### src/rtl/divider_pkg.sv
// divider_pkg: shared types and helpers for the divider_hs slice.
//   div_state_t : controller states (IDLE, CALC, FIXUP, DONE)
//   cond_neg    : conditional two's-complement negation, used for both |x|
//                 and result sign restoration. Operands up to MAX_W bits are
//                 zero-extended in and truncated back out by the caller; the
//                 low bits of the negation are the same at any width.
package divider_pkg;

    typedef enum logic [1:0] {
        IDLE  = 2'd0,
        CALC  = 2'd1,
        FIXUP = 2'd2,
        DONE  = 2'd3
    } div_state_t;

    localparam int MAX_W = 64;

    function automatic logic [MAX_W-1:0] cond_neg(input logic [MAX_W-1:0] v,
                                                  input logic             en);
        return en ? (~v + MAX_W'(1)) : v;
    endfunction

endpackage

### src/rtl/divider_hs_if.sv
// divider_hs_if: request/response handshake bundle for divider_hs.
//   master : requester/consumer side (drives operands and out_ready)
//   slave  : divider side (drives in_ready and the result)
interface divider_hs_if #(
    parameter int DIVIDEND_WIDTH = 64,
    parameter int DIVISOR_WIDTH  = 32
) ();
    logic                      in_valid;
    logic                      in_ready;
    logic                      in_signed;
    logic [DIVIDEND_WIDTH-1:0] dividend;
    logic [DIVISOR_WIDTH-1:0]  divisor;
    logic                      out_valid;
    logic                      out_ready;
    logic [DIVIDEND_WIDTH-1:0] quotient;
    logic [DIVISOR_WIDTH-1:0]  remainder;
    logic                      div_by_zero;
    logic                      overflow;

    modport master (
        output in_valid, in_signed, dividend, divisor, out_ready,
        input  in_ready, out_valid, quotient, remainder, div_by_zero, overflow
    );

    modport slave (
        input  in_valid, in_signed, dividend, divisor, out_ready,
        output in_ready, out_valid, quotient, remainder, div_by_zero, overflow
    );
endinterface

### src/rtl/div_step.sv
// div_step: one combinational restoring-division step.
//   rem_in  : partial remainder (always < divisor)
//   bit_in  : next dividend bit shifted into the trial value
//   divisor : divisor magnitude
//   rem_out : new partial remainder
//   q_bit   : quotient bit resolved by this step
module div_step #(
    parameter int DIVISOR_WIDTH = 32
) (
    input  logic [DIVISOR_WIDTH-1:0] rem_in,
    input  logic                     bit_in,
    input  logic [DIVISOR_WIDTH-1:0] divisor,
    output logic [DIVISOR_WIDTH-1:0] rem_out,
    output logic                     q_bit
);
    logic [DIVISOR_WIDTH:0] trial;
    logic [DIVISOR_WIDTH:0] diff;

    assign trial = {rem_in, bit_in};
    assign diff  = trial - {1'b0, divisor};
    assign q_bit = (trial >= {1'b0, divisor});
    // trial < 2*divisor, so either choice fits back into DIVISOR_WIDTH bits
    assign rem_out = DIVISOR_WIDTH'(q_bit ? diff : trial);
endmodule

### src/rtl/divider_hs.sv
// divider_hs: multi-cycle restoring divider, signed/unsigned per request,
// BITS_PER_CYCLE quotient bits per CALC cycle, valid/ready on both sides.
//   clock : rising-edge clock
//   reset : asynchronous, active-high
//   bus   : divider_hs_if slave (request operands in, result + flags out)
// Divide-by-zero and signed overflow bypass CALC and complete at accept.
module divider_hs
    import divider_pkg::*;
#(
    parameter int DIVIDEND_WIDTH = 64,
    parameter int DIVISOR_WIDTH  = 32,
    parameter int BITS_PER_CYCLE = 1
) (
    input  logic         clock,
    input  logic         reset,
    divider_hs_if.slave  bus
);
    localparam int NW = DIVIDEND_WIDTH;
    localparam int DW = DIVISOR_WIDTH;
    localparam int B  = BITS_PER_CYCLE;
    localparam int K  = NW / B;
    localparam int CW = $clog2(K + 1);
    localparam logic [NW-1:0] MOST_NEG = {1'b1, {(NW-1){1'b0}}};

    div_state_t      state_q, state_d;
    logic [CW-1:0]   count_q, count_d;
    logic [NW-1:0]   work_q, work_d;        // dividend shifts out MSB-first, quotient shifts in
    logic [DW-1:0]   rem_q, rem_d;
    logic [DW-1:0]   dsr_q, dsr_d;
    logic            neg_quo_q, neg_quo_d;
    logic            neg_rem_q, neg_rem_d;
    logic [NW-1:0]   quo_q, quo_d;
    logic [DW-1:0]   remo_q, remo_d;
    logic            dbz_q, dbz_d;
    logic            ovf_q, ovf_d;

    logic            dvd_neg, dsr_neg;
    logic [B:0][DW-1:0] rem_chain;
    logic [B-1:0]    q_bits;

    assign dvd_neg = bus.in_signed & bus.dividend[NW-1];
    assign dsr_neg = bus.in_signed & bus.divisor[DW-1];

    assign rem_chain[0] = rem_q;
    for (genvar i = 0; i < B; i++) begin : g_step
        div_step #(.DIVISOR_WIDTH(DW)) u_step (
            .rem_in  (rem_chain[i]),
            .bit_in  (work_q[NW-1-i]),
            .divisor (dsr_q),
            .rem_out (rem_chain[i+1]),
            .q_bit   (q_bits[B-1-i])
        );
    end

    always_ff @(posedge clock or posedge reset) begin
        if (reset) begin
            state_q   <= IDLE;
            count_q   <= '0;
            work_q    <= '0;
            rem_q     <= '0;
            dsr_q     <= '0;
            neg_quo_q <= 1'b0;
            neg_rem_q <= 1'b0;
            quo_q     <= '0;
            remo_q    <= '0;
            dbz_q     <= 1'b0;
            ovf_q     <= 1'b0;
        end else begin
            state_q   <= state_d;
            count_q   <= count_d;
            work_q    <= work_d;
            rem_q     <= rem_d;
            dsr_q     <= dsr_d;
            neg_quo_q <= neg_quo_d;
            neg_rem_q <= neg_rem_d;
            quo_q     <= quo_d;
            remo_q    <= remo_d;
            dbz_q     <= dbz_d;
            ovf_q     <= ovf_d;
        end
    end

    always_comb begin
        state_d   = state_q;
        count_d   = count_q;
        work_d    = work_q;
        rem_d     = rem_q;
        dsr_d     = dsr_q;
        neg_quo_d = neg_quo_q;
        neg_rem_d = neg_rem_q;
        quo_d     = quo_q;
        remo_d    = remo_q;
        dbz_d     = dbz_q;
        ovf_d     = ovf_q;
        unique case (state_q)
            IDLE: begin
                if (bus.in_valid) begin
                    work_d    = NW'(cond_neg(MAX_W'(bus.dividend), dvd_neg));
                    dsr_d     = DW'(cond_neg(MAX_W'(bus.divisor), dsr_neg));
                    neg_quo_d = dvd_neg ^ dsr_neg;
                    neg_rem_d = dvd_neg;
                    count_d   = CW'(K);
                    rem_d     = '0;
                    if (bus.divisor == '0) begin
                        quo_d   = '1;
                        remo_d  = bus.dividend[DW-1:0];
                        dbz_d   = 1'b1;
                        ovf_d   = 1'b0;
                        state_d = DONE;
                    end else if (bus.in_signed && bus.dividend == MOST_NEG &&
                                 bus.divisor == '1) begin
                        quo_d   = MOST_NEG;
                        remo_d  = '0;
                        dbz_d   = 1'b0;
                        ovf_d   = 1'b1;
                        state_d = DONE;
                    end else begin
                        state_d = CALC;
                    end
                end
            end
            CALC: begin
                rem_d   = rem_chain[B];
                work_d  = {work_q[NW-B-1:0], q_bits};
                count_d = count_q - CW'(1);
                if (count_q == CW'(1)) begin
                    state_d = FIXUP;
                end
            end
            FIXUP: begin
                quo_d   = NW'(cond_neg(MAX_W'(work_q), neg_quo_q));
                // truncating division: remainder follows the dividend's sign
                remo_d  = DW'(cond_neg(MAX_W'(rem_q), neg_rem_q && (rem_q != '0)));
                dbz_d   = 1'b0;
                ovf_d   = 1'b0;
                state_d = DONE;
            end
            DONE: begin
                if (bus.out_ready) begin
                    state_d = IDLE;
                end
            end
            default: state_d = IDLE;
        endcase
    end

    assign bus.in_ready    = (state_q == IDLE) && !reset;
    assign bus.out_valid   = (state_q == DONE);
    assign bus.quotient    = quo_q;
    assign bus.remainder   = remo_q;
    assign bus.div_by_zero = dbz_q;
    assign bus.overflow    = ovf_q;
endmodule
### src/flat_wrapper.sv
// flat-port wrapper written by rule: the top's interface ports become plain ports
module divider_hs_flat import divider_pkg::*;
#(
    parameter int DIVIDEND_WIDTH = 64,
    parameter int DIVISOR_WIDTH  = 32,
    parameter int BITS_PER_CYCLE = 1
)
  (clock, reset, bus_in_valid, bus_in_signed, bus_dividend, bus_divisor, bus_out_ready, bus_in_ready, bus_out_valid, bus_quotient, bus_remainder, bus_div_by_zero, bus_overflow);
  divider_hs_if #(.DIVIDEND_WIDTH(DIVIDEND_WIDTH), .DIVISOR_WIDTH(DIVISOR_WIDTH)) bus_i ();
  input  logic clock;
  input  logic reset;
  input wire logic [$bits(bus_i.in_valid)-1:0] bus_in_valid;
  input wire logic [$bits(bus_i.in_signed)-1:0] bus_in_signed;
  input wire logic [$bits(bus_i.dividend)-1:0] bus_dividend;
  input wire logic [$bits(bus_i.divisor)-1:0] bus_divisor;
  input wire logic [$bits(bus_i.out_ready)-1:0] bus_out_ready;
  output wire logic [$bits(bus_i.in_ready)-1:0] bus_in_ready;
  output wire logic [$bits(bus_i.out_valid)-1:0] bus_out_valid;
  output wire logic [$bits(bus_i.quotient)-1:0] bus_quotient;
  output wire logic [$bits(bus_i.remainder)-1:0] bus_remainder;
  output wire logic [$bits(bus_i.div_by_zero)-1:0] bus_div_by_zero;
  output wire logic [$bits(bus_i.overflow)-1:0] bus_overflow;
  assign bus_i.in_valid = bus_in_valid;
  assign bus_i.in_signed = bus_in_signed;
  assign bus_i.dividend = bus_dividend;
  assign bus_i.divisor = bus_divisor;
  assign bus_i.out_ready = bus_out_ready;
  assign bus_in_ready = bus_i.in_ready;
  assign bus_out_valid = bus_i.out_valid;
  assign bus_quotient = bus_i.quotient;
  assign bus_remainder = bus_i.remainder;
  assign bus_div_by_zero = bus_i.div_by_zero;
  assign bus_overflow = bus_i.overflow;
  divider_hs #(.DIVIDEND_WIDTH(DIVIDEND_WIDTH), .DIVISOR_WIDTH(DIVISOR_WIDTH), .BITS_PER_CYCLE(BITS_PER_CYCLE)) u_core (.clock(clock), .reset(reset), .bus(bus_i));
endmodule
### config.mk
export PLATFORM = ihp-sg13g2
export DESIGN_NAME = divider_hs_flat
export DESIGN_NICKNAME = d
export VERILOG_FILES = /design/src/rtl/divider_pkg.sv /design/src/rtl/divider_hs_if.sv /design/src/rtl/div_step.sv /design/src/rtl/divider_hs.sv /design/src/flat_wrapper.sv
export SDC_FILE = /design/constraint.sdc
export NUM_CORES = 1
export LEC_CHECK = 0
export ABC_AREA = 1
export BUFFER_PORTS_ARGS = -buffer_cell sg13g2_buf_1
export CELL_PAD_IN_SITES_DETAIL_PLACEMENT = 2
export CELL_PAD_IN_SITES_GLOBAL_PLACEMENT = 2
export CORE_ASPECT_RATIO = 0.5
export CORE_MARGIN = 18
export CORE_UTILIZATION = 37
export DETAILED_ROUTE_END_ITERATION = 6
export PLACE_DENSITY = 0.8
export SKIP_LAST_GASP = 1
export SLEW_MARGIN = 40
export SYNTH_ARGS = -nofsm -noshare
export SYNTH_HDL_FRONTEND = slang
export SYNTH_HIERARCHICAL = 1
export SYNTH_SLANG_ARGS = --single-unit
### constraint.sdc
create_clock -name clock -period 5.6 [get_ports clock]
set_clock_uncertainty 0.05 [all_clocks]
set_input_delay 0.28 -clock clock [delete_from_list [all_inputs] [get_ports clock]]
set_output_delay 0.28 -clock clock [all_outputs]
set_load 0.005 [all_outputs]
### ihp-sg13g2_excerpts/config.mk
# Excerpt of ihp-sg13g2/config.mk
# The design's config.mk overrides what is set with ?=.
export DONT_USE_CELLS += \
sg13g2_lgcp_1 \
sg13g2_sighold \
sg13g2_slgcp_1 \
sg13g2_dfrbp_2
export IO_PLACER_V ?= Metal2
export IO_PLACER_H ?= Metal3
export CORE_MARGIN ?= 17.5
export PLACE_DENSITY ?= 0.65
export MIN_ROUTING_LAYER    ?= Metal2
export MAX_ROUTING_LAYER    ?= Metal5
### ihp-sg13g2_excerpts/tech.lef
# Excerpt of ihp-sg13g2/lef/sg13g2_tech.lef
LAYER Metal1
  TYPE ROUTING ;
  DIRECTION HORIZONTAL ;
  PITCH 0.42 ;
  WIDTH 0.16 ;
END Metal1
LAYER Metal2
  TYPE ROUTING ;
  DIRECTION VERTICAL ;
  PITCH 0.48 ;
  WIDTH 0.20 ;
END Metal2
LAYER Metal3
  TYPE ROUTING ;
  DIRECTION HORIZONTAL ;
  PITCH 0.42 ;
  WIDTH 0.20 ;
END Metal3
LAYER Metal4
  TYPE ROUTING ;
  DIRECTION VERTICAL ;
  PITCH 0.48 ;
  WIDTH 0.20 ;
END Metal4
LAYER Metal5
  TYPE ROUTING ;
  DIRECTION HORIZONTAL ;
  PITCH 0.42 ;
  WIDTH 0.20 ;
END Metal5
# Excerpt of ihp-sg13g2/lef/sg13g2_stdcell.lef
SITE CoreSite
  CLASS CORE ;
  SIZE 0.48 BY 3.78 ;
END CoreSite
### ihp-sg13g2_excerpts/setRC.tcl
# Excerpt of ihp-sg13g2/setRC.tcl
# kohm/um and pF/um, for estimates until the routed wires are extracted.
set_layer_rc -layer Metal2 -resistance 2.53519E-03 -capacitance 1.69121E-04
set_layer_rc -layer Metal3 -resistance 1.54329E-03 -capacitance 1.82832E-04
set_layer_rc -layer Metal4 -resistance 6.31424E-04 -capacitance 1.66454E-04
set_layer_rc -layer Metal5 -resistance 6.84051E-04 -capacitance 8.57431E-05
set_wire_rc -signal -resistance 2.07259E-03 -capacitance 1.73072E-04
set_wire_rc -clock -resistance 2.48603E-03 -capacitance 1.44812E-04
### ihp-sg13g2_excerpts/cells.lib
/* An excerpt, not the whole library; the values are those that the flow read. Cells: for some kinds
   of gate, the type with the most instances after synthesis of the first run. It also covers part
   of the worst setup path after layout of the first run. Some of that path's arcs have their delay
   table, with only the index points near the path's slews and loads. Where several tables fit an
   arc's edges, the slowest sets its delay; tables that set no delay on this path are left out. The
   other tables are samples, cut to their first index points. Everything else is left out. */
/* ihp-sg13g2/lib/sg13g2_stdcell_typ_1p20V_25C.lib */
library (sg13g2_stdcell_typ_1p20V_25C) {
  delay_model : table_lookup;
  capacitive_load_unit (1,pf);
  leakage_power_unit : "1pW";
  time_unit : "1ns";
  voltage_unit : "1V";
  input_threshold_pct_fall : 50;
  input_threshold_pct_rise : 50;
  nom_temperature : 25;
  nom_voltage : 1.2;
  output_threshold_pct_fall : 50;
  output_threshold_pct_rise : 50;
  slew_lower_threshold_pct_fall : 20;
  slew_lower_threshold_pct_rise : 20;
  slew_upper_threshold_pct_fall : 80;
  slew_upper_threshold_pct_rise : 80;
  operating_conditions (sg13g2_stdcell_typ_1p20V_25C) {
    process : 1;
    temperature : 25;
    voltage : 1.2;
  }
  lu_table_template (TIMING_DELAY_7x7ds1) {
    variable_1 : input_net_transition;
    variable_2 : total_output_net_capacitance;
  }
  power_lut_template (passive_POWER_7x1ds1) {
    variable_1 : input_transition_time;
  }
  cell (sg13g2_buf_1) {
    area : 7.2576;
    pin (X) {
      direction : "output";
      function : "A";
      max_capacitance : 0.3;
      timing () {
        related_pin : "A";
        timing_sense : positive_unate;
        timing_type : combinational;
        cell_fall (TIMING_DELAY_7x7ds1) {
          index_1 ("0.0186, 0.0966, 0.174");
          index_2 ("0.001, 0.0234, 0.039, 0.0648");
          values ( \
            "0.0526983, 0.107891, 0.142774, 0.200168", \
            "0.0854813, 0.142136, 0.177085, 0.234525", \
            "0.105421, 0.163464, 0.198522, 0.256115" \
          );
        }
      }
    }
    pin (A) {
      direction : "input";
      capacitance : 0.00226339;
    }
  }
  cell (sg13g2_dfrbpq_1) {
    area : 48.9888;
    cell_leakage_power : 510.516;
    pin (Q) {
      direction : "output";
      function : "IQ";
      max_capacitance : 0.3;
    }
    pin (CLK) {
      direction : "input";
      capacitance : 0.00276968;
      internal_power () {
        rise_power (passive_POWER_7x1ds1) {
          index_1 ("0.0186, 0.0966, 0.174");
          values ( \
            "0.0110468, 0.0106605, 0.0106869" \
          );
        }
      }
    }
    pin (D) {
      direction : "input";
      capacitance : 0.00141962;
    }
    pin (RESET_B) {
      direction : "input";
      capacitance : 0.00508666;
    }
    ff (IQ,IQN) {
      clear : "RESET_B'";
      clocked_on : "CLK";
      next_state : "D";
    }
  }
  cell (sg13g2_inv_1) {
    area : 5.4432;
    cell_leakage_power : 63.0032;
    pin (Y) {
      direction : "output";
      function : "!(A)";
      max_capacitance : 0.3;
    }
    pin (A) {
      direction : "input";
      capacitance : 0.00286745;
    }
  }
  cell (sg13g2_nand2_1) {
    area : 7.2576;
    cell_leakage_power : 81.2456;
    pin (Y) {
      direction : "output";
      function : "!(A*B)";
      max_capacitance : 0.3;
    }
    pin (A) {
      direction : "input";
      capacitance : 0.00288593;
    }
    pin (B) {
      direction : "input";
      capacitance : 0.00297812;
    }
  }
  cell (sg13g2_nand3_1) {
    area : 9.072;
    pin (Y) {
      direction : "output";
      function : "!(A*B*C)";
      max_capacitance : 0.3;
      timing () {
        related_pin : "A";
        timing_sense : negative_unate;
        timing_type : combinational;
        cell_rise (TIMING_DELAY_7x7ds1) {
          index_1 ("0.0186, 0.0966, 0.174, 0.3294");
          index_2 ("0.001, 0.0234");
          values ( \
            "0.0256186, 0.0893872", \
            "0.0492942, 0.132368", \
            "0.0610425, 0.166523", \
            "0.0764684, 0.219743" \
          );
        }
        cell_fall (TIMING_DELAY_7x7ds1) {
          index_1 ("0.0966, 0.174");
          index_2 ("0.001, 0.0234");
          values ( \
            "0.0694206, 0.217081", \
            "0.0856332, 0.252329" \
          );
        }
      }
    }
    pin (A) {
      direction : "input";
      capacitance : 0.00287977;
    }
    pin (B) {
      direction : "input";
      capacitance : 0.00300949;
    }
    pin (C) {
      direction : "input";
      capacitance : 0.00297917;
    }
  }
  cell (sg13g2_nor2_2) {
    area : 10.8864;
    pin (Y) {
      direction : "output";
      function : "!(A+B)";
      max_capacitance : 0.3;
      timing () {
        related_pin : "A";
        timing_sense : negative_unate;
        timing_type : combinational;
        cell_rise (TIMING_DELAY_7x7ds1) {
          index_1 ("0.0186, 0.0966, 0.174");
          index_2 ("0.001, 0.0234, 0.039");
          values ( \
            "0.0393946, 0.106203, 0.15156", \
            "0.0627281, 0.136898, 0.183051", \
            "0.0745904, 0.16073, 0.209575" \
          );
        }
      }
    }
    pin (A) {
      direction : "input";
      capacitance : 0.00580332;
    }
    pin (B) {
      direction : "input";
      capacitance : 0.00560432;
    }
  }
  cell (sg13g2_nor2b_2) {
    area : 12.7008;
    pin (Y) {
      direction : "output";
      function : "!(A+!B_N)";
      max_capacitance : 0.6;
      timing () {
        related_pin : "A";
        timing_sense : negative_unate;
        timing_type : combinational;
        cell_rise (TIMING_DELAY_7x7ds1) {
          index_1 ("0.0186, 0.0966, 0.174");
          index_2 ("0.001, 0.0468");
          values ( \
            "0.0307219, 0.166918", \
            "0.0513053, 0.202243", \
            "0.0617032, 0.235822" \
          );
        }
      }
    }
    pin (A) {
      direction : "input";
      capacitance : 0.00567165;
    }
    pin (B_N) {
      direction : "input";
      capacitance : 0.00268047;
    }
  }
  cell (sg13g2_nor3_2) {
    area : 16.3296;
    pin (Y) {
      direction : "output";
      function : "!(A+B+C)";
      max_capacitance : 0.6;
      timing () {
        related_pin : "C";
        timing_sense : negative_unate;
        timing_type : combinational;
        cell_rise (TIMING_DELAY_7x7ds1) {
          index_1 ("0.0966, 0.174, 0.3294, 0.6408");
          index_2 ("0.001, 0.0468");
          values ( \
            "0.0695274, 0.282839", \
            "0.0837911, 0.313448", \
            "0.103388, 0.372808", \
            "0.131708, 0.469908" \
          );
        }
      }
    }
    pin (A) {
      direction : "input";
      capacitance : 0.00575969;
    }
    pin (B) {
      direction : "input";
      capacitance : 0.0057518;
    }
    pin (C) {
      direction : "input";
      capacitance : 0.00557185;
    }
  }
  cell (sg13g2_o21ai_1) {
    area : 9.072;
    cell_leakage_power : 126.64;
    pin (Y) {
      direction : "output";
      function : "!((A1+A2)*B1)";
      max_capacitance : 0.3;
      timing () {
        related_pin : "B1";
        timing_sense : negative_unate;
        timing_type : combinational;
        when : "(!A1 * A2)";
        cell_fall (TIMING_DELAY_7x7ds1) {
          index_1 ("0.0186, 0.0966");
          index_2 ("0.001, 0.0234");
          values ( \
            "0.0305325, 0.125421", \
            "0.0513187, 0.164905" \
          );
        }
      }
    }
    pin (A1) {
      direction : "input";
      capacitance : 0.00337155;
    }
    pin (A2) {
      direction : "input";
      capacitance : 0.0033406;
    }
    pin (B1) {
      direction : "input";
      capacitance : 0.00320963;
    }
  }
}
Cells and area after synthesis of the first run, for the excerpt's cell types

Instances and area:

| cell type                     | count | area of all instances (µm²) |
|---|---|---|
| nand2_1                       | 477   | 3461.9 |
| o21ai_1                       | 394   | 3574.4 |
| inv_1                         | 248   | 1349.9 |
| dfrbpq_1                      | 237   | 11610.3 |
| buf_1                         | 121   | 878.2 |
| nand3_1                       | 100   | 907.2 |
| nor3_2                        | 13    | 212.3 |
| nor2_2                        | 6     | 65.3 |
| nor2b_2                       | 5     | 63.5 |
| types not in the excerpt (24) | 767   | 8440.2 |
| total                         | 2368  | 30563.2 |

Cell delays on the worst setup path of the routed design of the first run

With extracted wires. A load is pins plus wire; the timer also models wire resistance, so a delay can differ from the table's value at that load.

Kind: in2reg
Arrival at the input port: 0.2800 ns

Arc by arc:

| cell type        | pins    | edges        | wire delay to the input (ns) | slew at the input (ns) | fanout | output load (pF) | cell delay (ns) | output arrival (ns) |
|---|---|---|---|---|---|---|---|---|
| buf_1            | A to X  | fall to fall | 0.0001                       | 0.0001                 | 3      | 0.0192           | 0.0893          | 0.3694 |
| nor2_2           | A to Y  | fall to rise | 0.0003                       | 0.0672                 | 4      | 0.0170           | 0.1047          | 0.4744 |
| nand4_1          | A to Y  | rise to fall | 0.0002                       | 0.0901                 | 3      | 0.0284           | 0.3056          | 0.7802 |
| nor3_2           | C to Y  | fall to rise | 0.0008                       | 0.3318                 | 5      | 0.0222           | 0.2287          | 1.0097 |
| nand4_1          | A to Y  | rise to fall | 0.0002                       | 0.2069                 | 3      | 0.0210           | 0.2928          | 1.3026 |
| nor3_2           | C to Y  | fall to rise | 0.0005                       | 0.2756                 | 4      | 0.0195           | 0.1996          | 1.5028 |
| nand4_1          | A to Y  | rise to fall | 0.0003                       | 0.1823                 | 3      | 0.0161           | 0.2398          | 1.7429 |
| nor3_2           | C to Y  | fall to rise | 0.0002                       | 0.2202                 | 4      | 0.0193           | 0.1858          | 1.9290 |
| nand3_1          | A to Y  | rise to fall | 0.0005                       | 0.1732                 | 3      | 0.0152           | 0.1908          | 2.1202 |
| nor2b_2          | A to Y  | fall to rise | 0.0001                       | 0.1640                 | 3      | 0.0161           | 0.1168          | 2.2371 |
| nand2b_2         | B to Y  | rise to fall | 0.0003                       | 0.1015                 | 6      | 0.0361           | 0.1433          | 2.3807 |
| nor2b_2          | A to Y  | fall to rise | 0.0009                       | 0.1288                 | 5      | 0.0279           | 0.1495          | 2.5311 |
| [... 2 more ...] | -       | -            | -                            | -                      | -      | -                | -               | - |
| nand3_1          | A to Y  | rise to fall | 0.0007                       | 0.1310                 | 1      | 0.0053           | 0.1066          | 2.8513 |
| nand3_1          | A to Y  | fall to rise | 0.0000                       | 0.1175                 | 2      | 0.0126           | 0.0986          | 2.9500 |
| nand2_2          | A to Y  | rise to fall | 0.0001                       | 0.1000                 | 4      | 0.0258           | 0.1154          | 3.0655 |
| buf_1            | A to X  | fall to fall | 0.0002                       | 0.0973                 | 7      | 0.0484           | 0.1970          | 3.2627 |
| buf_1            | A to X  | fall to fall | 0.0022                       | 0.1546                 | 8      | 0.0333           | 0.1800          | 3.4448 |
| buf_1            | A to X  | fall to fall | 0.0007                       | 0.1097                 | 5      | 0.0214           | 0.1405          | 3.5861 |
| buf_1            | A to X  | fall to fall | 0.0002                       | 0.0754                 | 6      | 0.0232           | 0.1323          | 3.7186 |
| buf_1            | A to X  | fall to fall | 0.0003                       | 0.0788                 | 5      | 0.0185           | 0.1218          | 3.8407 |
| buf_1            | A to X  | fall to fall | 0.0002                       | 0.0661                 | 8      | 0.0342           | 0.1526          | 3.9934 |
| buf_1            | A to X  | fall to fall | 0.0004                       | 0.1114                 | 6      | 0.0254           | 0.1505          | 4.1444 |
| nand2_1          | A to Y  | fall to rise | 0.0001                       | 0.0853                 | 1      | 0.0056           | 0.0577          | 4.2022 |
| o21ai_1          | B1 to Y | rise to fall | 0.0001                       | 0.0445                 | 1      | 0.0045           | 0.0531          | 4.2554 |

Arrival time: 4.2554 ns
Required time: 5.6894 ns
Slack: 1.4341 ns

==> out/results.tsv, run 1 <==
metric	value	unit
Worst path most repeated cell	buf_1	
CP Data Arrival Time	4260	ps
post-CTS setup buffers	0	
status	finished clean	
Post-DRT Antenna Nets	0	
proportion of layout cells with a drive suffix above 1	0.0505	
root buf cell	buf_16	
worst setup margin	1430	ps
Yosys cell types	33	
Synth Flop Type	dfrbpq_1	
Rel. slew slack	0.779	
initial antenna violation count	0	
CP max stage cell	nand4_1	
pin count of the biggest net entering global routing	9	
initial DRC count	621	
Die X	442	µm
Hold Path Depth	3	
RSZ-0062 raised after global routing	false	
tap cells	0	
Max IR drop VDD	8.40	mV
Final min period	4170	ps
final instance count without filler cells	2635	
cts hold-fix bufs	0	
grt ovf	0	
worst slew pin tran	555	ps
Worst-Skew Late Latency	270	ps
Data required, critical path	5690	ps
row cnt	53	
I/O Buffers	200	
total wire length	79600	µm
pre-CTS setup slack	1190	ps
Final period util	0.744	
DP Wirelength	65800	µm
Critical Path End Type	flop	
Setup crit start kind	primary input	
final hold violations	0	
Synthesized Nets	2469	
Max clock buf depth	3	
Total GRT Usage	0.0964	
TritonCTS clock tree	built	
Area growth syn-to-layout	9.38	%
synthesized area per cell	12.9	µm²
worst hold path type	primary input to flop	
mapped cell area	0.0306	mm²
Cells after Synth	2368	
global-route wire length before repair	122000	µm
Seq/Total Area, Yosys	0.380	
I/O pins	201	
TritonCTS Sinks	237	
max-fanout violation count	0	
DR pass1 iterations	4	
fin util	0.411	
leakage	3070	nW
die height	239	µm
number of global-route vias before repair	17306	
Initial Utilization	0.376	
CTS H-tree depth	3	
Synth warnings	5	
Vias/cell	5.99	
Finish-stage setup viols	0	
WHS	195	ps
Worst-path clk slew	30	ps
Max Fanout on Critical Path	8	
DIE AREA	0.106	mm²
routed len/inst	30.2	µm
Max Clk Rate	0.240	GHz
# Max-Cap Violations	0	
DR vias	15792	
DP Area	0.0315	mm²
max incr delay on CP	310	ps
synthesis-stage register bit count	237	
worst reg-to-reg path cell count	23	
core region area	0.0814	mm²
post-CTS sizing	0	
DRC	0	
design area	0.0334	mm²
final setup TNS	0	ps
PwrDens	171	mW/mm²
Power Total	5.72	mW
crit path kind	primary input to flop	
final slew viol count	0	
TritonCTS Buffers	39	
# nets final	2735	
dpl cells	2593	
# diodes	0	
GPL Wtd Cong	0.477	
==> synthesized netlist by cell type (23+ instances only) <==
cell type  instances  share of area
inv_1            248          0.044
nand2b_1          49          0.015
buf_1            121          0.029
xor2_1            27          0.013
nor2_1           185          0.044
nand2_2           60          0.021
nand2_1          477           0.11
nand4_1           23         0.0082
a21oi_1          138          0.041
nand3_1          100          0.030
dfrbpq_1         237           0.38
o21ai_1          394           0.12
xnor2_1          149          0.071
nor3_1            25         0.0074
==> cell usage in the layout, fill, tap and decap left out, types with 13 or more instances in the layout <==
master	n
xnor2_1	149
buf_16	41
nand2_1	477
nor3_2	13
nor3_1	25
a21oi_1	138
nor4_1	13
o21ai_1	394
nor2_1	185
nor2b_1	15
inv_1	248
xor2_1	27
nand2_2	60
nand2b_1	49
dfrbpq_1	237
nand4_1	23
buf_1	386
nand3_1	100
==> layout make-up <==
cell class / count / area [µm²]
fillers: 5680 / 47900
inverters: 250 / 1370
repair buffers: 387 / 2810
clock buffers: 42 / 1880
multi-input cells: 1719 / 15800
flip-flops and latches: 237 / 11600
==> registers in the layout, indices dropped and copies added (netlist names) <==
name / cells
u_core/neg_rem_q: 1
u_core/work_q: 64
u_core/dsr_q: 32
u_core/state_q: 2
u_core/rem_q: 32
u_core/bus.div_by_zero: 1
u_core/bus.quotient: 64
u_core/count_q: 7
u_core/bus.remainder: 32
u_core/neg_quo_q: 1
u_core/bus.overflow: 1
==> kinds of logic (layout without fill, tap and decap cells) <==
| logic type | count (synthesis) | after routing | synth area share |
|---|---|---|---|
| compound gates | 549 | 549 | 0.164 |
| xor+xnor | 176 | 176 | 0.0836 |
| buf+inv | 412 | 679 | 0.105 |
| simple gates | 994 | 994 | 0.268 |
| flops | 237 | 237 | 0.380 |
==> report_power, final <==
part | switching [mW] | internal (mW) | total, mW
Combinational | 0.882 | 0.519 | 1.40
Clock | 0.565 | 1.08 | 1.65
Sequential | 0.131 | 2.54 | 2.67
==> layer usage <==
metal   up-vias  routed length, µm  track usage
Metal5        -                  0            0
Metal4        0                689     0.000357
Metal3      111              34900        0.155
Metal2     7361              44000        0.238
Metal1     8320                  -            -
==> worst paths after layout <==
check	slack, ps	from	endpoint
setup / recovery	1430	bus_dividend[1]	u_core/bus.quotient[23]
hold reg to reg	240	u_core/bus.quotient[3]	u_core/bus.quotient[3]
hold / removal	200	bus_divisor[31]	u_core/dsr_q[31]
max in group asynchronous	3690	reset	u_core/bus.quotient[19]
min in group asynchronous	320	reset	u_core/bus.quotient[61]
setup reg to reg	1750	u_core/rem_q[1]	u_core/bus.remainder[18]
==> worst max-delay path: cells and delay by family <==
kind / cells / cell delay, ps
AND/OR/NAND/NOR: 17 / 2760
buffers and inverters: 8 / 1160
AO/OA/AOI/OAI: 1 / 50
Note: power is estimated with default switching activity, not from simulation.
==> run 2: changes to the inputs <==
==> constraint.sdc (replaced) <==
create_clock -name clock -period 3.9 [get_ports clock]
set_clock_uncertainty 0.05 [all_clocks]
set_input_delay 0.195 -clock clock [delete_from_list [all_inputs] [get_ports clock]]
set_output_delay 0.195 -clock clock [all_outputs]
set_load 0.005 [all_outputs]
==> out/results.tsv, run 2 (same netlist as run 1, synthesis figures left out) <==
metric	value	unit
# Max-Cap Violations	0	
Max Fanout on Critical Path	8	
TritonCTS Sinks	237	
final slew viol count	0	
final hold violations	0	
final setup TNS	0	ps
I/O pins	201	
Sw Share	0.277	
wl on Metal2	44200	µm
commonest non-fill, non-tap cell in the layout	nand2_1	
total wire length	80700	µm
core region area	0.0814	mm²
Metal3 WL	35000	µm
I/O Buffers	200	
max-fanout violation count	0	
post-CTS sizing	0	
worst reg-to-reg path cell count	21	
final instance count without filler cells	2651	
grt ovf	0	
RR Startpoint	u_core/rem_q[1]	
RSZ-0062 raised after global routing	false	
root buf cell	buf_16	
WHS	96.7	ps
worst hold path type	primary input to flop	
DRC	0	
DIE AREA	0.106	mm²
Final period util	0.870	
Final min period	3390	ps
initial DRC count	704	
Highest Signal Layer	Metal5	
Metal4 WL	1450	µm
register share of total power	0.466	
Worst-path clk slew	30	ps
critical path launch point	bus_dividend[1]	
post-CTS setup buffers	0	
TritonCTS clock tree	built	
DR vias	15946	
global-route wire length before repair	124000	µm
Setup crit start kind	primary input	
end point of the critical path	u_core/bus.quotient[17]	
TritonCTS Buffers	39	
Max IR drop VDD	9.92	mV
pin count of the biggest net entering global routing	9	
Post-DRT Antenna Nets	0	
reg2reg setup slack	510	ps
Logic pwr share	0.246	
DP Area	0.0317	mm²
Clock power frac	0.287	
number of global-route vias before repair	17532	
GPL Wtd Cong	0.482	
routed len/inst	30.4	µm
DR pass1 iterations	4	
DP Wirelength	66600	µm
# diodes	0	
design area	0.0336	mm²
Data required, critical path	3980	ps
cts hold-fix bufs	0	
Max Clk Rate	0.295	GHz
crit path kind	primary input to flop	
tap cells	0	
row cnt	53	
commonest non-fill, non-tap cells in the layout	477 x nand2_1, 395 x buf_1, 394 x o21ai_1, 247 x inv_1, 237 x dfrbpq_1	
CTS H-tree depth	3	
worst slew pin tran	597	ps
Total GRT Usage	0.0978	
status	finished clean	
Rel. slew slack	0.762	
proportion of layout cells with a drive suffix above 1	0.0532	
Critical Path End Type	flop	
# nets final	2751	
Worst-Skew Late Latency	270	ps
Max clock buf depth	3	
Initial Utilization	0.376	
Sw Pwr	2.28	mW
die height	239	µm
r2r endpoint	u_core/bus.remainder[14]	
CP Data Arrival Time	3470	ps
Finish-stage setup viols	0	
Die X	442	µm
Area growth syn-to-layout	9.89	%
PwrDens	245	mW/mm²
dpl cells	2609	
initial antenna violation count	0	
Vias/cell	6.02	
leakage	3060	nW
Int Pwr	5.95	mW
==> run 2: area by class of cell <==
type	count	area (µm²)
clock buffer	42	1880
fill	5672	47800
multi-input combinational	1719	15800
sequential	237	11600
inverter	250	1370
timing repair buffer	403	2960
==> run 2: through the flow <==
| step | util | power (mW) | setup WS [ps] |
|---|---|---|---|
| floorplan | - | 5.51 | 1310 |
| global placement | 0.390 | 5.79 | 462 |
| detailed placement | 0.390 | 5.88 | 248 |
| CTS | 0.413 | 8.26 | 456 |
| global route | 0.413 | 8.65 | 35.9 |
| finish | 0.413 | 8.23 | 506 |
==> run 2: critical path, cell delays in order <==
cell and delay, ps:
buf_1 90, nor2_2 120, nand4_1 250, nor3_2 200, nand4_1 220, nor3_2 180
nand4_1 250, nor3_2 190, nand3_1 220, nor2b_2 120, nand2b_2 130, nor2b_2 150
nand2b_2 90, nor2_2 120, nand3_1 90, nand3_1 90, nand2_2 140, buf_2 180
buf_1 160, buf_1 170, o21ai_1 140
==> run 2: power by group through the flow <==
stage                     combinational [mW]  clock (mW)  sequential, mW
final                                   2.03        2.36            3.84
after global routing                    2.29        2.49            3.87
after CTS                               2.03        2.39            3.84
after detailed placement                2.02           0            3.86
after global placement                  1.94           0            3.85
after floorplan                         1.72           0            3.79
==> run 2: how the worst min path moves through the flow <==
| stage | from | end | slack (ps) | depth (start not counted) |
|---|---|---|---|---|
| global route | bus_divisor[7] | u_core/dsr_q[7] | 60 | 3 |
| global placement | u_core/bus.quotient[9] | u_core/bus.quotient[9] | 230 | 2 |
| detailed placement | u_core/bus.quotient[58] | u_core/bus.quotient[58] | 230 | 2 |
| floorplan | u_core/count_q[6] | u_core/count_q[6] | 220 | 2 |
| finish | bus_divisor[7] | u_core/dsr_q[7] | 100 | 3 |
| CTS | bus_divisor[7] | u_core/dsr_q[7] | 50 | 3 |
==> run 2: metal layers <==
layer | vias to the layer above | global-route usage
Metal1 | 8351 | -
Metal2 | 7408 | 0.245
Metal3 | 185 | 0.155
Metal4 | 2 | 0.000595
Metal5 | - | 0
==> run 3: changes to the inputs <==
--- a/config.mk
+++ b/config.mk
@@ -11,12 +11,11 @@
 export CELL_PAD_IN_SITES_GLOBAL_PLACEMENT = 2
 export CORE_ASPECT_RATIO = 0.5
 export CORE_MARGIN = 18
-export CORE_UTILIZATION = 37
+export CORE_UTILIZATION = 38
 export DETAILED_ROUTE_END_ITERATION = 6
 export PLACE_DENSITY = 0.8
 export SKIP_LAST_GASP = 1
 export SLEW_MARGIN = 40
 export SYNTH_ARGS = -nofsm -noshare
 export SYNTH_HDL_FRONTEND = slang
-export SYNTH_HIERARCHICAL = 1
 export SYNTH_SLANG_ARGS = --single-unit
==> out/results.tsv, run 3 <==
metric	value	unit
Synth Flop Type	dfrbpq_1	
Critical Path End Type	flop	
max-fanout violation count	0	
Rel. slew slack	0.742	
TritonCTS clock tree	built	
root buf cell	buf_16	
count leader, synth	o21ai_1	
cts hold-fix bufs	0	
pin count of the biggest net entering global routing	9	
Synthesized Nets	2199	
Worst-Skew Late Latency	270	ps
register share of total power	0.491	
TritonCTS Buffers	39	
I/O Buffers	200	
Sw Share	0.272	
Yosys cell types	35	
worst slew pin tran	646	ps
synth cell count leaders	315 x o21ai_1, 248 x nand2_1, 239 x inv_1	
CTS H-tree depth	3	
DR vias	14899	
global-route wire length before repair	114000	µm
max incr delay on CP	210	ps
total wire length	77600	µm
Synth warnings	1	
routed len/inst	31.1	µm
Final min period	3870	ps
Max clock buf depth	3	
commonest non-fill, non-tap cells in the layout	484 x buf_1, 315 x o21ai_1, 236 x dfrbpq_1, 234 x inv_1, 234 x nand2_1	
pre-CTS setup slack	-211	ps
CP max stage cell	dfrbpq_2	
Initial Utilization	0.386	
Sw Pwr	2.26	mW
initial DRC count	618	
fin util	0.442	
TritonCTS Sinks	237	
Cells after Synth	2098	
Logic pwr share	0.226	
Clock power frac	0.283	
status	finished clean	
tap cells	0	
I/O pins	201	
Finish-stage setup viols	0	
grt ovf	0	
PwrDens	249	mW/mm²
crit path kind	flop to flop	
final setup TNS	0	ps
worst hold path type	primary input to flop	
# diodes	0	
core region area	0.0753	mm²
DIE AREA	0.0990	mm²
Area growth syn-to-layout	14.5	%
Max Clk Rate	0.259	GHz
synthesized area per cell	13.9	µm²
RSZ-0062 raised after global routing	true	
largest area contributor in the netlist	dfrbpq_1	
Worst path most repeated cell	buf_1	
CP Data Arrival Time	3960	ps
Setup crit start kind	flop	
Total GRT Usage	0.0961	
final slew viol count	0	
die height	232	µm
Data required, critical path	4000	ps
DR pass1 iterations	4	
Yosys top cell area share	0.399	
Seq/Total Area, Yosys	0.399	
row cnt	51	
commonest non-fill, non-tap cell in the layout	buf_1	
DRC	0	
leakage	2740	nW
GPL Wtd Cong	0.491	
Vias/cell	5.97	
synth top area cells	dfrbpq_1 40%, o21ai_1 9.8%, xnor2_1 6.9%, nand2_1 6.2%, inv_1 4.5%	
mapped cell area	0.0291	mm²
Die X	427	µm
DP Wirelength	61500	µm
synthesis-stage register bit count	237	
Max Fanout on Critical Path	5	
worst setup margin	32.6	ps
final hold violations	0	
initial antenna violation count	0	
Final period util	0.992	
Worst-path clk slew	30	ps
Post-DRT Antenna Nets	0	
# Max-Cap Violations	0	
# nets final	2597	
proportion of layout cells with a drive suffix above 1	0.0833	
number of global-route vias before repair	15864	
Int Pwr	6.03	mW
Max IR drop VDD	9.19	mV
run 3: changes by cell type after synthesis, moves of 26 or more:
cell | previous run | this run
a22oi_1 | 10 | 79
nand2_2 | 60 | 20
nand2b_1 | 49 | 23
o21ai_1 | 394 | 315
nand2_1 | 477 | 248
nor2_2 | 6 | 36
mux2_1 | 0 | 29
run 3: worst paths after layout:
kind	startpoint	endpoint	slack, ps	depth (start not counted)
min reg2reg	u_core.bus.quotient[32]	u_core.bus.quotient[32]	240	2
min	bus_divisor[0]	u_core.dsr_q[0]	90	3
min in group asynchronous	reset	u_core.bus.div_by_zero	130	2
max in group asynchronous	reset	u_core.dsr_q[12]	2420	7
max	u_core.rem_q[2]	u_core.bus.remainder[11]	30	44
max reg2reg	u_core.rem_q[2]	u_core.bus.remainder[11]	30	44
run 3: per-stage QoR:
step           instances  instance area, µm²  hold slack (ps)  total power [mW]
2_1_floorplan       2098               29100              220              5.57
3_3_place_gp        2352               30400              232              5.82
3_5_place_dp        2352               30400              238              5.91
4_1_cts             2395               32300             46.5              8.27
5_1_grt             2497               33300             50.9              8.71
6_report            2497               33300             86.6              8.30
run 3: cell type report:
type	instances	area (µm²)
fill	5137	42000
multi-input combinational	1429	14000
clock buffer	42	1880
inverter	255	1460
sequential	237	11600
timing repair buffer	534	4390
run 3: power groups by stage:
| stage | clock [mW] | combinational (mW) | sequential, mW |
|---|---|---|---|
| 6_report | 2.35 | 1.88 | 4.07 |
| 5_1_grt | 2.47 | 2.12 | 4.12 |
| 4_1_cts | 2.37 | 1.83 | 4.07 |
| 3_5_place_dp | 0 | 1.81 | 4.09 |
| 3_3_place_gp | 0 | 1.75 | 4.07 |
| 2_1_floorplan | 0 | 1.71 | 3.85 |
run 3: cell families after synthesis:
family                 after synthesis  synth area share
AND/OR/NAND/NOR                    708             0.205
AO/OA/AOI/OAI                      525             0.169
buffers and inverters              432             0.125
flip-flops                         237             0.399
XOR/XNOR                           167            0.0834
multiplexers                        29            0.0181
run 3: worst max-delay path, delay by kind of cell (launching register included):
| kind | cells | cell delay, ps |
|---|---|---|
| AO/OA/AOI/OAI | 2 | 150 |
| buffers and inverters | 33 | 2240 |
| flip-flops | 1 | 210 |
| AND/OR/NAND/NOR | 8 | 990 |
| multiplexers | 1 | 110 |
run 3: metal layers:
| metal | up-vias | wire, µm | track usage |
|---|---|---|---|
| Metal4 | 2 | 984 | 0.000720 |
| Metal3 | 146 | 31900 | 0.149 |
| Metal5 | - | 8 | 0 |
| Metal2 | 6956 | 44700 | 0.245 |
| Metal1 | 7795 | - | - |
run 3: repair_timing:
action | 4_1_cts | 5_1_grt
endpoints found under the hold margin | 0 | 0
setup buffers | 1 | 102
endpoints found under the setup margin | 17 | 128
resized for setup | 1 | 56
pin swaps | 0 | 36
